`config.mk`:
```
export PLATFORM = asap7
export DESIGN_NAME = csa_resolve
export DESIGN_NICKNAME = d
export VERILOG_FILES = /design/src/rtl/csa_resolve.sv
export SDC_FILE = /design/constraint.sdc
export NUM_CORES = 1
export LEC_CHECK = 0
export BUFFER_PORTS_ARGS = -buffer_cell BUFx2_ASAP7_75t_R
export CAP_MARGIN = 20
export CORE_MARGIN = 1
export CORE_UTILIZATION = 45
export CORNER = TC
export CTS_CLUSTER_SIZE = 10
export DETAILED_ROUTE_END_ITERATION = 8
export GPL_TIMING_DRIVEN = 0
export PLACE_DENSITY = 0.77
export REMOVE_ABC_BUFFERS = 1
export SYNTH_ARGS = -nofsm -noshare
export SYNTH_HDL_FRONTEND = slang
export SYNTH_SLANG_ARGS = --single-unit
export TNS_END_PERCENT = 10
```
`constraint.sdc`:
```
# times in ps, capacitances in fF
create_clock -name clk -period 570 [get_ports clk]
set_input_delay 57 -clock clk [delete_from_list [all_inputs] [get_ports clk]]
set_output_delay 57 -clock clk [all_outputs]
set_load 0.5 [all_outputs]
```
`src/rtl/csa_resolve.sv`:
```
`default_nettype none
// csa_resolve: turns a carry-save (sum, carry) pair into a plain binary value,
// one CHUNK-bit slice per cycle, and holds the result until downstream accepts it.
module csa_resolve #(
    parameter int WIDTH = 32,
    parameter int CHUNK = 8
) (
    input  logic               clk,
    input  logic               rst,
    input  logic               in_valid,
    output logic               in_ready,
    input  logic [WIDTH-1:0]   s_in,
    input  logic [WIDTH-1:0]   c_in,
    output logic               out_valid,
    input  logic               out_ready,
    output logic [WIDTH+1:0]   result
);

    localparam int N  = WIDTH / CHUNK;
    localparam int IW = (N > 1) ? $clog2(N) : 1;
    localparam logic [IW-1:0] LAST_IDX = IW'(N - 1);

    typedef enum logic [1:0] {
        S_IDLE = 2'd0,
        S_ADD  = 2'd1,
        S_DONE = 2'd2
    } state_t;

    state_t                      state_q;
    logic [N-1:0][CHUNK-1:0]     sum_q;
    logic [N-1:0][CHUNK-1:0]     car_lo_q;
    logic                        car_top_q;
    logic [IW-1:0]               idx_q;
    logic                        cy_q;
    logic [N-1:0][CHUNK-1:0]     res_lo_q;
    logic [1:0]                  res_hi_q;
    logic                        out_valid_q;

    logic [CHUNK:0]              add_d;
    logic [1:0]                  top_d;

    // Carry vector is stored pre-shifted, so chunk k of both vectors share weights.
    always_comb begin
        add_d = {1'b0, sum_q[idx_q]} + {1'b0, car_lo_q[idx_q]} + {{CHUNK{1'b0}}, cy_q};
        top_d = {1'b0, car_top_q} + {1'b0, add_d[CHUNK]};
    end

    always_ff @(posedge clk) begin
        if (rst) begin
            state_q     <= S_IDLE;
            sum_q       <= '0;
            car_lo_q    <= '0;
            car_top_q   <= 1'b0;
            idx_q       <= '0;
            cy_q        <= 1'b0;
            res_lo_q    <= '0;
            res_hi_q    <= 2'b00;
            out_valid_q <= 1'b0;
        end else begin
            case (state_q)
                S_IDLE: begin
                    if (in_valid) begin
                        sum_q                 <= s_in;
                        {car_top_q, car_lo_q} <= {c_in, 1'b0};
                        idx_q                 <= '0;
                        cy_q                  <= 1'b0;
                        state_q               <= S_ADD;
                    end
                end
                S_ADD: begin
                    res_lo_q[idx_q] <= add_d[CHUNK-1:0];
                    cy_q            <= add_d[CHUNK];
                    if (idx_q == LAST_IDX) begin
                        res_hi_q    <= top_d;
                        idx_q       <= '0;
                        out_valid_q <= 1'b1;
                        state_q     <= S_DONE;
                    end else begin
                        idx_q <= idx_q + IW'(1);
                    end
                end
                S_DONE: begin
                    if (out_ready) begin
                        out_valid_q <= 1'b0;
                        state_q     <= S_IDLE;
                    end
                end
                default: begin
                    out_valid_q <= 1'b0;
                    state_q     <= S_IDLE;
                end
            endcase
        end
    end

    assign in_ready  = (state_q == S_IDLE) && !rst;
    assign out_valid = out_valid_q;
    assign result    = {res_hi_q, res_lo_q};

endmodule
`default_nettype wire

```
==> qor.log, run 1 <==
[logic_synthesis] Netlist cell types 35
[global_routing] first-pass GRT wire length 2.27 mm
[layout] final cell utilization of the core 53.2%
[sta] count of final hold-check violations 0
[logic_synthesis] mean cell area of the mapped netlist 0.134 um2
[floorplan] number of rows in the core area 47
[routing] via/cell ratio 6.95
[global_routing] remaining global-route overflow 0
[sta] total count of max-transition violations in the final report 0
[layout] area growth from synthesis to layout 15.0%
[sta] worst setup margin 26.9 ps
[cts] number of buffers on the longest clock path 2
[logic_synthesis] number of standard cells after synthesis 567
[layout] number of antenna repair diodes 0
[layout] ratio of cells with drive above 1 in the final layout 48.2%
[global_routing] global router's overall resource usage 7.78%
[floorplan] die outline area 224 um2
[routing] post-detailed-routing wire length 1.42 mm
[place] placed wire-length estimate 1.01 mm
[power] power per cell area 5300 nW/um2
[place] post-detailed-placement cell area 85.1 um2
[cts] sinks on the clock net 104
[routing] number of design-rule violations left by the first detailed-router iteration 161
[routing] Routed Antenna Nets 0
[sta] RSZ-0062 raised after global routing no
[floorplan] initial cell density of the core 46.2%
[layout] number of nets at the end of the flow 721
[logic_synthesis] ys async rst share 0%
[logic_synthesis] cell taking the most area after synthesis DFFHQNx1_ASAP7_75t_R
[cts] TritonCTS buffer count 9
[logic_synthesis] number of flip-flops and latches in the synthesized netlist 104
[floorplan] Horiz. Die Dim 15.0 um
[logic_synthesis] Post-synth top flop DFFHQNx1_ASAP7_75t_R
[logic_synthesis] post-synthesis sequential area ratio 40.0%
[global_routing] number of global-route vias before repair 4979
[worst_setup_path] data required time of the critical path 625 ps
[sta] max_slew headroom 37.3%
[sta] worst-case hold slack 13.7 ps
[worst_setup_path] worst-path maximum fanout 20
[logic_synthesis] yosys synthesis warning count 1
[hold_path] worst min-delay path category in2reg
[power] IR Drop Worst-Case VDD 1.47 mV
[sta] setup violation total in the final timing report 0
[sta] final cycle utilization of the critical path 95.3%
[power] standby leakage power 0.0772 uW
[worst_setup_path] path type of the worst setup path reg2reg
[sta] Tightest Pin Transition 201 ps
[logic_synthesis] portion of synthesized cell area occupied by the leading cell type 40.0%
[routing] overall via count from detail_route 5202
[worst_setup_path] Worst Setup Start Kind flop
[logic_synthesis] total standard cell area after synthesis 75.7 um2
[logic_synthesis] main area contributors after synthesis DFFHQNx1_ASAP7_75t_R (40%), OA211x2_ASAP7_75t_R (17%), NAND2x1_ASAP7_75t_R (13%), BUFx2_ASAP7_75t_R (3.8%), INVx1_ASAP7_75t_R (3.8%)
[worst_setup_path] kind of end point of the critical path flop
[floorplan] area of the core 164 um2
[sta] final critical path time including I/O delays and setup 543 ps
[routing] DRC 0
[cts] clock-pin transition on the worst setup and hold timing paths 31 ps
[cts] clock tree from TritonCTS done
[place] worst setup timing slack at the placement stage -121 ps
[worst_setup_path] crit path DAT 598 ps
[layout] fin area 87.1 um2
[cts] depth of the CTS H-tree 3
[cts] hold bufs inserted after CTS 0
[global_routing] maximum number of pins on one net before global-route repair 52
[routing] Avg WL per Cell 1.90 um
[cts] Skew-Pair Late Insertion Delay 68 ps
[cts] Clk Tree Root Cell BUFx4_ASAP7_75t_R
[place] GP Congestion 0.549
[routing] number of iterations in the first detailed-routing pass 4
[floorplan] Die Height 15.0 um
[place] port bufs 103
[power] Pwr Total 461 uW
[outcome] outcome finished, final reports clean
[run] # Max-Cap Violations 0
[sta] timing-limited maximum frequency 1840 MHz
[floorplan] IO Pins 104
[sta] Fin Clk Skew 5.42 ps
[cells in the mapped netlist, drive strengths merged, types with 5 or more instances]
| library cell | number |
|---|---|
| NAND2 | 112 |
| OA211 | 112 |
| DFFHQN | 104 |
| INV | 66 |
| BUF | 44 |
| OR3 | 17 |
| OR2 | 15 |
| AND2 | 14 |
| AO211 | 10 |
| OA21 | 10 |
| AOI211 | 9 |
| AOI21 | 6 |
| AO21 | 5 |
| NOR2 | 5 |
| OA31 | 5 |
| OAI21 | 5 |
| XNOR2 | 5 |
[kinds of logic after synthesis]
group	synth area share [%]
AO/OA/AOI/OAI	29.1
XOR/XNOR	1.08
adder cells (fa/ha/maj)	1.33
buffers and inverters	8.24
flip-flops	40.0
AND/OR/NAND/NOR	20.2
[cell type report]
| cell class | count | area (um2) |
|---|---|---|
| Timing Repair Buffer | 116 | 10.3 |
| Tap cell | 94 | 2.74 |
| Clock inverter | 5 | 0.365 |
| Multi-Input combinational cell | 353 | 39.2 |
| Fill cell | 842 | 76.7 |
| Clock buffer | 11 | 1.20 |
| Sequential cell | 104 | 30.4 |
| Inverter | 66 | 2.95 |
[cell usage in the layout, fill, tap and decap left out, drive strengths merged, types with 6 or more instances in the layout]
cell    netlist  final
OA211       112    112
OA21         10     10
OR3          17     17
AOI211        9      9
AOI21         6      6
OR2          15     15
AND2         14     14
NAND2       112    112
INV          66     71
BUF          44    127
AO211        10     10
DFFHQN      104    104
[power by group]
group / internal, uW / total, uW / switching (uW)
sequential: 232 / 244 / 11.9
clock: 41.3 / 113 / 71.6
combinational: 56.1 / 104 / 48.3
total: 330 / 461 / 132
[state kept, by name, indices dropped and copies added (netlist names)]
signal	cells
car_lo_q	31
idx_q	2
sum_q	32
car_top_q	1
result	32
state_q	2
cy_q	1
out_valid	1
res_hi_q	2
[metrics by stage]
| stage | setup TNS, ps | instances |
|---|---|---|
| finish | 0 | 749 |
| global route | 0 | 749 |
| CTS | 0 | 749 |
| detailed placement | -1786 | 731 |
| global placement | -11613 | 720 |
| floorplan | -3588 | 523 |
[routing by layer]
metal | GRT usage [%] | share of wire, % | wire [um]
M4 | 2.31 | 8.2 | 117
M5 | 3.73 | 5.5 | 78
M6 | 0 | 0 | 0
M2 | 17.1 | 40 | 563
M3 | 15.0 | 47 | 664
M7 | 0 | 0 | 0
[what timing repair did]
| action | CTS | global route |
|---|---|---|
| hold endpoints to repair | 0 | 0 |
| gates cloned | 0 | 0 |
| setup endpoints to repair | 27 | 4 |
| resized for setup | 3 | 1 |
| setup buffers | 2 | 0 |
[worst max-delay path, stage by stage, from the launching register on]
cell and delay [ps]:
DFFHQNx2_ASAP7_75t_R 94, INVx2_ASAP7_75t_R 53, OA211x2_ASAP7_75t_R 61, AO21x1_ASAP7_75t_R 29
FAx1_ASAP7_75t_R 25, INVx1_ASAP7_75t_R 18, FAx1_ASAP7_75t_R 31, INVx1_ASAP7_75t_R 23
FAx1_ASAP7_75t_R 25, INVx1_ASAP7_75t_R 23, OR3x1_ASAP7_75t_R 31, AND4x1_ASAP7_75t_R 25
AOI21x1_ASAP7_75t_R 21, OA21x2_ASAP7_75t_R 36, OA31x2_ASAP7_75t_R 30
[worst paths after layout]
kind	from	end	slack, ps	depth (start not counted)
min	rst	out_valid	14	2
max	idx_q[0]	result[7]	27	14
min reg2reg	out_valid	out_valid	58	1
max reg2reg	idx_q[0]	result[7]	27	14
Power figures use the tool's default switching activity.
==> run 2: changes to the inputs <==
Settings changed: ABC_AREA set to 1.
==> qor.log, run 2 <==
[sta] worst-case hold slack 19.7 ps [+6.03 ps]
[global_routing] first-pass GRT wire length 2.35 mm [+3.2%]
[sta] Tightest Pin Transition 142 ps [-58.3 ps]
[layout] commonest cells after routing, fill and taps aside INVx1_ASAP7_75t_R (108), BUFx2_ASAP7_75t_R (103), DFFHQNx1_ASAP7_75t_R (102)
[routing] Avg WL per Cell 1.70 um [-11%]
[floorplan] area of the core 171 um2 [+4.3%]
[routing] via/cell ratio 6.25 [-10%]
[sta] RSZ-0062 raised after global routing no
[logic_synthesis] Post-synth top flop DFFHQNx1_ASAP7_75t_R
[cts] clock tree from TritonCTS done
[worst_setup_path] worst-path maximum fanout 14 [-30%]
[logic_synthesis] total standard cell area after synthesis 79.1 um2 [+4.4%]
[logic_synthesis] Netlist cell types 33 [-5.7%]
[floorplan] initial cell density of the core 46.3% [+0.055 points]
[global_routing] remaining global-route overflow 0 [unchanged]
[logic_synthesis] portion of synthesized cell area occupied by the leading cell type 38.4% [-1.7 points]
[routing] overall via count from detail_route 5239 [+0.71%]
[worst_setup_path] Worst Setup Start Kind flop
[routing] post-detailed-routing wire length 1.42 mm [-0.14%]
[logic_synthesis] number of standard cells after synthesis 643 [+13%]
[routing] number of design-rule violations left by the first detailed-router iteration 129 [-20%]
[global_routing] global router's overall resource usage 7.74% [-0.038 points]
[routing] DRC 0 [unchanged]
[worst_setup_path] crit path DAT 573 ps [-25 ps]
[cts] Clk Tree Root Cell BUFx4_ASAP7_75t_R
[sta] Fin Clk Skew 6.20 ps [+0.775 ps]
[cts] sinks on the clock net 104 [unchanged]
[floorplan] number of rows in the core area 48 [+2.1%]
[power] power per cell area 5400 nW/um2 [+1.9%]
[place] port bufs 103 [unchanged]
[power] IR Drop Worst-Case VDD 1.54 mV [+4.9%]
[sta] final critical path time including I/O delays and setup 521 ps [-22.5 ps]
[layout] ratio of cells with drive above 1 in the final layout 33.0% [-15 points]
[cts] hold bufs inserted after CTS 0 [unchanged]
[cts] clock-pin transition on the worst setup and hold timing paths 35 ps [+4 ps]
[sta] count of final hold-check violations 0 [unchanged]
[floorplan] die outline area 233 um2 [+3.8%]
[logic_synthesis] mean cell area of the mapped netlist 0.123 um2 [-7.9%]
[floorplan] IO Pins 104 [unchanged]
[worst_setup_path] data required time of the critical path 622 ps [-3 ps]
[worst_setup_path] path type of the worst setup path reg2reg
[place] placed wire-length estimate 1.08 mm [+7.2%]
[logic_synthesis] most numerous cell in the Yosys netlist INVx1_ASAP7_75t_R
[layout] number of antenna repair diodes 0 [unchanged]
[global_routing] number of global-route vias before repair 5165 [+3.7%]
[floorplan] Horiz. Die Dim 15.3 um [+1.9%]
[outcome] outcome finished, final reports clean
[run] # Max-Cap Violations 0 [unchanged]
[logic_synthesis] yosys synthesis warning count 1 [unchanged]
[sta] timing-limited maximum frequency 1920 MHz [+4.3%]
[power] standby leakage power 0.0817 uW [+5.7%]
[logic_synthesis] cell taking the most area after synthesis DFFHQNx1_ASAP7_75t_R
[logic_synthesis] post-synthesis sequential area ratio 38.4% [-1.7 points]
[floorplan] Die Height 15.3 um [+1.9%]
[cts] number of buffers on the longest clock path 2 [unchanged]
[place] GP Congestion 0.549 [about the same]
[layout] area growth from synthesis to layout 15.4%
[layout] final cell utilization of the core 53.4% [+0.25 points]
[cts] Skew-Pair Late Insertion Delay 69 ps [about the same]
[routing] number of iterations in the first detailed-routing pass 4 [unchanged]
[logic_synthesis] number of flip-flops and latches in the synthesized netlist 104 [unchanged]
[layout] number of nets at the end of the flow 808 [+12%]
[worst_setup_path] kind of end point of the critical path flop
[sta] setup violation total in the final timing report 0 [unchanged]
[global_routing] maximum number of pins on one net before global-route repair 40 [-23%]
[cts] depth of the CTS H-tree 3 [unchanged]
[layout] most frequent standard cell in the layout excluding fill and tap cells INVx1_ASAP7_75t_R
[sta] final cycle utilization of the critical path 91.3% [-3.9 points]
[logic_synthesis] top cell types by occurrence after synthesis INVx1_ASAP7_75t_R (109), DFFHQNx1_ASAP7_75t_R (104), AO21x1_ASAP7_75t_R (77)
[logic_synthesis] main area contributors after synthesis DFFHQNx1_ASAP7_75t_R (38%), AO21x1_ASAP7_75t_R (8.5%), AOI21x1_ASAP7_75t_R (7.4%), NOR2x1_ASAP7_75t_R (6.8%), NAND2x1_ASAP7_75t_R (6.6%)
[routing] Routed Antenna Nets 0 [unchanged]
[cts] TritonCTS buffer count 9 [unchanged]
[sta] max_slew headroom 55.5% [+18 points]
[logic_synthesis] ys async rst share 0% [unchanged]
[sta] total count of max-transition violations in the final report 0 [unchanged]
[layout] fill cell total of the finished layout 877 [+4.2%]
[hold_path] worst min-delay path category in2reg
==> run 2: cell families after synthesis <==
| family | after synthesis | share of synthesized area, % |
|---|---|---|
| adder cells (fa/ha/maj) | 3 | 0.775 |
| AND/OR/NAND/NOR | 186 | 22.1 |
| flip-flops | 104 | 38.4 |
| buffers and inverters | 146 | 10.8 |
| AO/OA/AOI/OAI | 195 | 26.1 |
| XOR/XNOR | 9 | 1.88 |
==> run 2: what timing repair did <==
item / CTS / global route
setup buffers: 0 / 4
pin swaps: 0 / 0
endpoints found under the setup margin: 31 / 12
gates resized for setup: 1 / 1
cloned: 0 / 0
==> run 2: final timing paths <==
path	from	to	slack, ps	cells past startpoint
hold reg to reg	result[17]	result[17]	52	1
setup reg to reg	idx_q[1]	result[31]	49	13
hold / removal	s_in[6]	sum_q[6]	20	3
setup / recovery	idx_q[1]	result[31]	49	13
==> run 2: final cells by class <==
| type | count | area [um2] | share of cell area [%] |
|---|---|---|---|
| Timing Repair Buffer | 118 | 10.0 | 11.0 |
| Sequential cell | 104 | 30.4 | 33.3 |
| Tap cell | 96 | 2.80 | 3.07 |
| Clock inverter | 5 | 1.01 | 1.10 |
| Multi-Input combinational cell | 393 | 40.2 | 44.1 |
| Inverter | 111 | 4.99 | 5.47 |
| Clock buffer | 11 | 1.79 | 1.97 |
==> run 2: worst max-delay path: stages (launching register included) <==
cell                  delay (ps)
DFFHQNx3_ASAP7_75t_R         111
INVx2_ASAP7_75t_R             46
NOR2x2_ASAP7_75t_R            34
AO221x1_ASAP7_75t_R           43
FAx1_ASAP7_75t_R              27
INVx1_ASAP7_75t_R             18
FAx1_ASAP7_75t_R              45
INVx1_ASAP7_75t_R             24
FAx1_ASAP7_75t_R              37
NOR2x1_ASAP7_75t_R            26
OAI21x1_ASAP7_75t_R           21
OAI21x1_ASAP7_75t_R           15
XNOR2x1_ASAP7_75t_R           34
AOI21x1_ASAP7_75t_R           17
==> run 2: per-stage QoR <==
stage,TNS (ps),setup WS (ps),cells,area [um2],power (uW)
after detailed placement,-1013,-69.5,818,88.0,350
final,0,49.4,838,91.2,492
after global routing,0,21.4,838,91.2,507
after CTS,0,2.68,834,90.8,495
after floorplan,-3200,-47.1,608,75.5,327
after global placement,-10589,-136,807,85.8,348
==> run 2: where the power goes <==
| part | internal [uW] | switching, uW | leakage, uW | total [uW] |
|---|---|---|---|---|
| registers | 230 | 8.36 | 0.0234 | 239 |
| logic | 46.7 | 55.0 | 0.0550 | 102 |
| clock network | 70.1 | 81.8 | 0.00326 | 152 |
==> run 2: layer usage <==
layer | track usage, % | vias up | share of wire, % | wire length (um)
M5 | 2.79 | 0 | 4.2 | 59
M3 | 14.9 | 266 | 47 | 661
M4 | 2.90 | 51 | 9.5 | 135
M6 | 0 | 0 | 0 | 0
M7 | 0 | - | 0 | 0
M1 | - | 2207 | - | -
M2 | 17.2 | 2715 | 40 | 564
==> run 3: changes to the inputs <==
Settings changed: PLACE_DENSITY 0.77 to 0.71.
Clock period 570 ps to 430 ps, I/O delays scaled along.
==> qor.log, run 3 (synthesis gave the netlist of run 2 again) <==
[outcome] outcome finished with violations
[outcome] violations in the final reports negative setup slack
[sta] Fin Clk Skew 5.89 ps [-0.304 ps]
[hold_path] worst hold path endpoint car_lo_q[14]
[cts] clock tree from TritonCTS done
[worst_setup_path] buffering stage count on the worst path with inverters included 5 [+2]
[power] IR Drop Worst-Case VDD 1.97 mV [+28%]
[worst_setup_path] Worst Setup Start Kind flop
[routing] overall via count from detail_route 5330 [+1.7%]
[floorplan] die outline area 233 um2 [unchanged]
[cts] number of buffers on the longest clock path 2 [unchanged]
[global_routing] first-pass GRT wire length 2.39 mm [+2.0%]
[layout] ratio of cells with drive above 1 in the final layout 34.1% [+1.1 points]
[cts] clock-pin transition on the worst setup and hold timing paths 32 ps [-3 ps]
[power] switching pwr 177 uW [+22%]
[cts] Skew-Pair Late Insertion Delay 68 ps [-2 ps]
[sta] Tightest Pin Transition 140 ps [-2.08 ps]
[worst_setup_path] slowest cell on the critical path FAx1_ASAP7_75t_R
[cts] Clk Tree Root Cell BUFx4_ASAP7_75t_R
[routing] number of iterations in the first detailed-routing pass 4 [unchanged]
[layout] most frequent standard cell in the layout excluding fill and tap cells INVx1_ASAP7_75t_R
[place] port bufs 103 [unchanged]
[sta] count of final hold-check violations 0 [unchanged]
[routing] post-detailed-routing wire length 1.48 mm [+4.0%]
[routing] Routed Antenna Nets 0 [unchanged]
[power] power per cell area 6850 nW/um2 [+27%]
[worst_setup_path] cell with the most instances on the worst path FAx1_ASAP7_75t_R
[worst_setup_path] setup slack of the worst register-to-register path -20 ps [-69 ps]
[run] # Max-Cap Violations 0 [unchanged]
[place] placed wire-length estimate 1.07 mm [-1.1%]
[sta] worst setup margin -20.0 ps [-69.4 ps]
[layout] area taken by flip-flops and latches 30.4 um2 [unchanged]
[worst_setup_path] endpoint of the worst register-to-register path result[10]
[layout] number of nets at the end of the flow 820 [+1.5%]
[global_routing] remaining global-route overflow 0 [unchanged]
[floorplan] area of the core 171 um2 [unchanged]
[place] worst setup timing slack at the placement stage -209 ps [-139 ps]
[place] GP Congestion 0.552 [+0.47%]
[routing] Avg WL per Cell 1.74 um [+2.5%]
[worst_setup_path] crit path DAT 502 ps [-71 ps]
[floorplan] IO Pins 104 [unchanged]
[power] share of power burned in registers 50.0% [+1.5 points]
[hold_path] worst min-delay path startpoint c_in[13]
[cts] TritonCTS buffer count 9 [unchanged]
[power] internal power 455 uW [+31%]
[worst_setup_path] kind of end point of the critical path flop
[worst_setup_path] data required time of the critical path 482 ps [-140 ps]
[global_routing] global router's overall resource usage 8.00% [+0.26 points]
[power] Pwr Total 632 uW [+28%]
[power] standby leakage power 0.0847 uW [+3.7%]
[sta] RSZ-0062 raised after global routing yes
[global_routing] number of global-route vias before repair 5136 [-0.56%]
[power] part of the power in the clock network 27.5% [-3.3 points]
[layout] final cell utilization of the core 54.0% [+0.62 points]
[sta] setup violation total in the final timing report 16 [+16]
[layout] area growth from synthesis to layout 16.7%
[sta] timing-limited maximum frequency 2220 MHz [+16%]
[cts] sinks on the clock net 104 [unchanged]
[worst_setup_path] worst-path maximum fanout 4 [-10]
[sta] final cycle utilization of the critical path 105% [+13 points]
[worst_setup_path] crit-path max cell delay 94 ps [-17 ps]
[sta] total negative slack -205 ps [-205 ps]
[floorplan] initial cell density of the core 46.3% [unchanged]
[routing] via/cell ratio 6.27 [+0.30%]
[cts] hold bufs inserted after CTS 0 [unchanged]
[global_routing] maximum number of pins on one net before global-route repair 39 [-2.5%]
[routing] number of design-rule violations left by the first detailed-router iteration 136 [+5.4%]
[floorplan] Horiz. Die Dim 15.3 um [unchanged]
[power] share of total power consumed by net switching 28.0% [-1.4 points]
[layout] number of antenna repair diodes 0 [unchanged]
[worst_setup_path] reg2reg start idx_q[0]
[power] share of total power in combinational logic 22.4% [+1.7 points]
[worst_setup_path] path type of the worst setup path reg2reg
[floorplan] Die Height 15.3 um [unchanged]
[routing] DRC 0 [unchanged]
[sta] final critical path time including I/O delays and setup 450 ps [-70.6 ps]
[sta] max_slew headroom 56.2% [+0.65 points]
[worst_setup_path] FF-to-FF path depth 13 [unchanged]
[sta] total count of max-transition violations in the final report 0 [unchanged]
[hold_path] worst min-delay path category in2reg
[layout] area used by multi-input combinational logic 40.2 um2 [unchanged]
[hold_path] WHS Path Cells 3 [unchanged]
[layout] commonest cells after routing, fill and taps aside INVx1_ASAP7_75t_R (108), BUFx2_ASAP7_75t_R (106), DFFHQNx1_ASAP7_75t_R (102)
[worst_setup_path] Top delay family on crit path adder cells
[cts] depth of the CTS H-tree 3 [unchanged]
[floorplan] number of rows in the core area 48 [unchanged]
[layout] fill cell total of the finished layout 919 [+4.8%]
[worst_setup_path] crit path cell chain BUFx16f -> BUFx16f -> CKINVDCx16 -> OA21x2 -> OA21x2 -> AO221x1 -> FAx1 -> INVx1 -> FAx1 -> INVx1 -> FAx1 -> AO21x1 -> AOI21x1
-- run 3: cell types whose count changed in the layout (fill, tap and decap cells not counted), sizes merged --
cell     change
INV          -2
BUF         +15
CKINVDC      -1
-- run 3: what timing repair did --
action                                  4_1_cts  5_1_grt
pin swaps                                     9        6
cloned                                        2        0
setup buffers                                12        1
gates resized for setup                      11        1
endpoints found under the setup margin       35       27
-- run 3: area by class of cell --
cell class	instances	area share [%]
clock buffers	15	2.05
clock inverters	1	0.0790
inverters	111	5.72
multi-input cells	393	43.6
flip-flops and latches	104	32.9
well taps	96	3.03
repair buffers	129	12.5
repair inverters	1	0.126
-- run 3: layer usage --
metal  share of wire (%)  GRT usage (%)  wire (um)  up-vias
M2                    40           18.4        589     2772
M5                   3.7           2.66         55        0
M4                    10           2.70        153       53
M1                     -              -          -     2231
M7                     0              0          0        -
M3                    46           15.3        681      274
M6                     0              0          0        0
-- run 3: worst min-delay path, cell delays in order --
cell	delay (ps)
BUFx2_ASAP7_75t_R	15
AO21x1_ASAP7_75t_R	18
AND2x2_ASAP7_75t_R	18
-- run 3: worst max path at each step --
stage | startpoint | endpoint | depth (start not counted)
finish | idx_q[0] | result[10] | 13
global placement | state_q[1] | sum_q[4] | 4
global route | idx_q[0] | result[23] | 16
CTS | idx_q[0] | result[23] | 16
detailed placement | idx_q[1] | result[7] | 14
floorplan | idx_q[0] | result[31] | 14
-- run 3: power groups by stage --
stage | registers (uW) | logic, uW | clock network, uW
6_report | 316 | 142 | 174
2_1_floorplan | 330 | 103 | 0
4_1_cts | 316 | 142 | 176
3_3_place_gp | 332 | 130 | 0
3_5_place_dp | 329 | 136 | 0
5_1_grt | 317 | 149 | 184
-- run 3: through the flow --
step,cell area (um2),hold WS [ps],std cells
2_1_floorplan,75.5,37.7,608
5_1_grt,92.3,3.89,850
6_report,92.3,7.81,850
3_5_place_dp,88.3,53.3,819
4_1_cts,92.1,6.08,849
3_3_place_gp,85.8,52.8,807
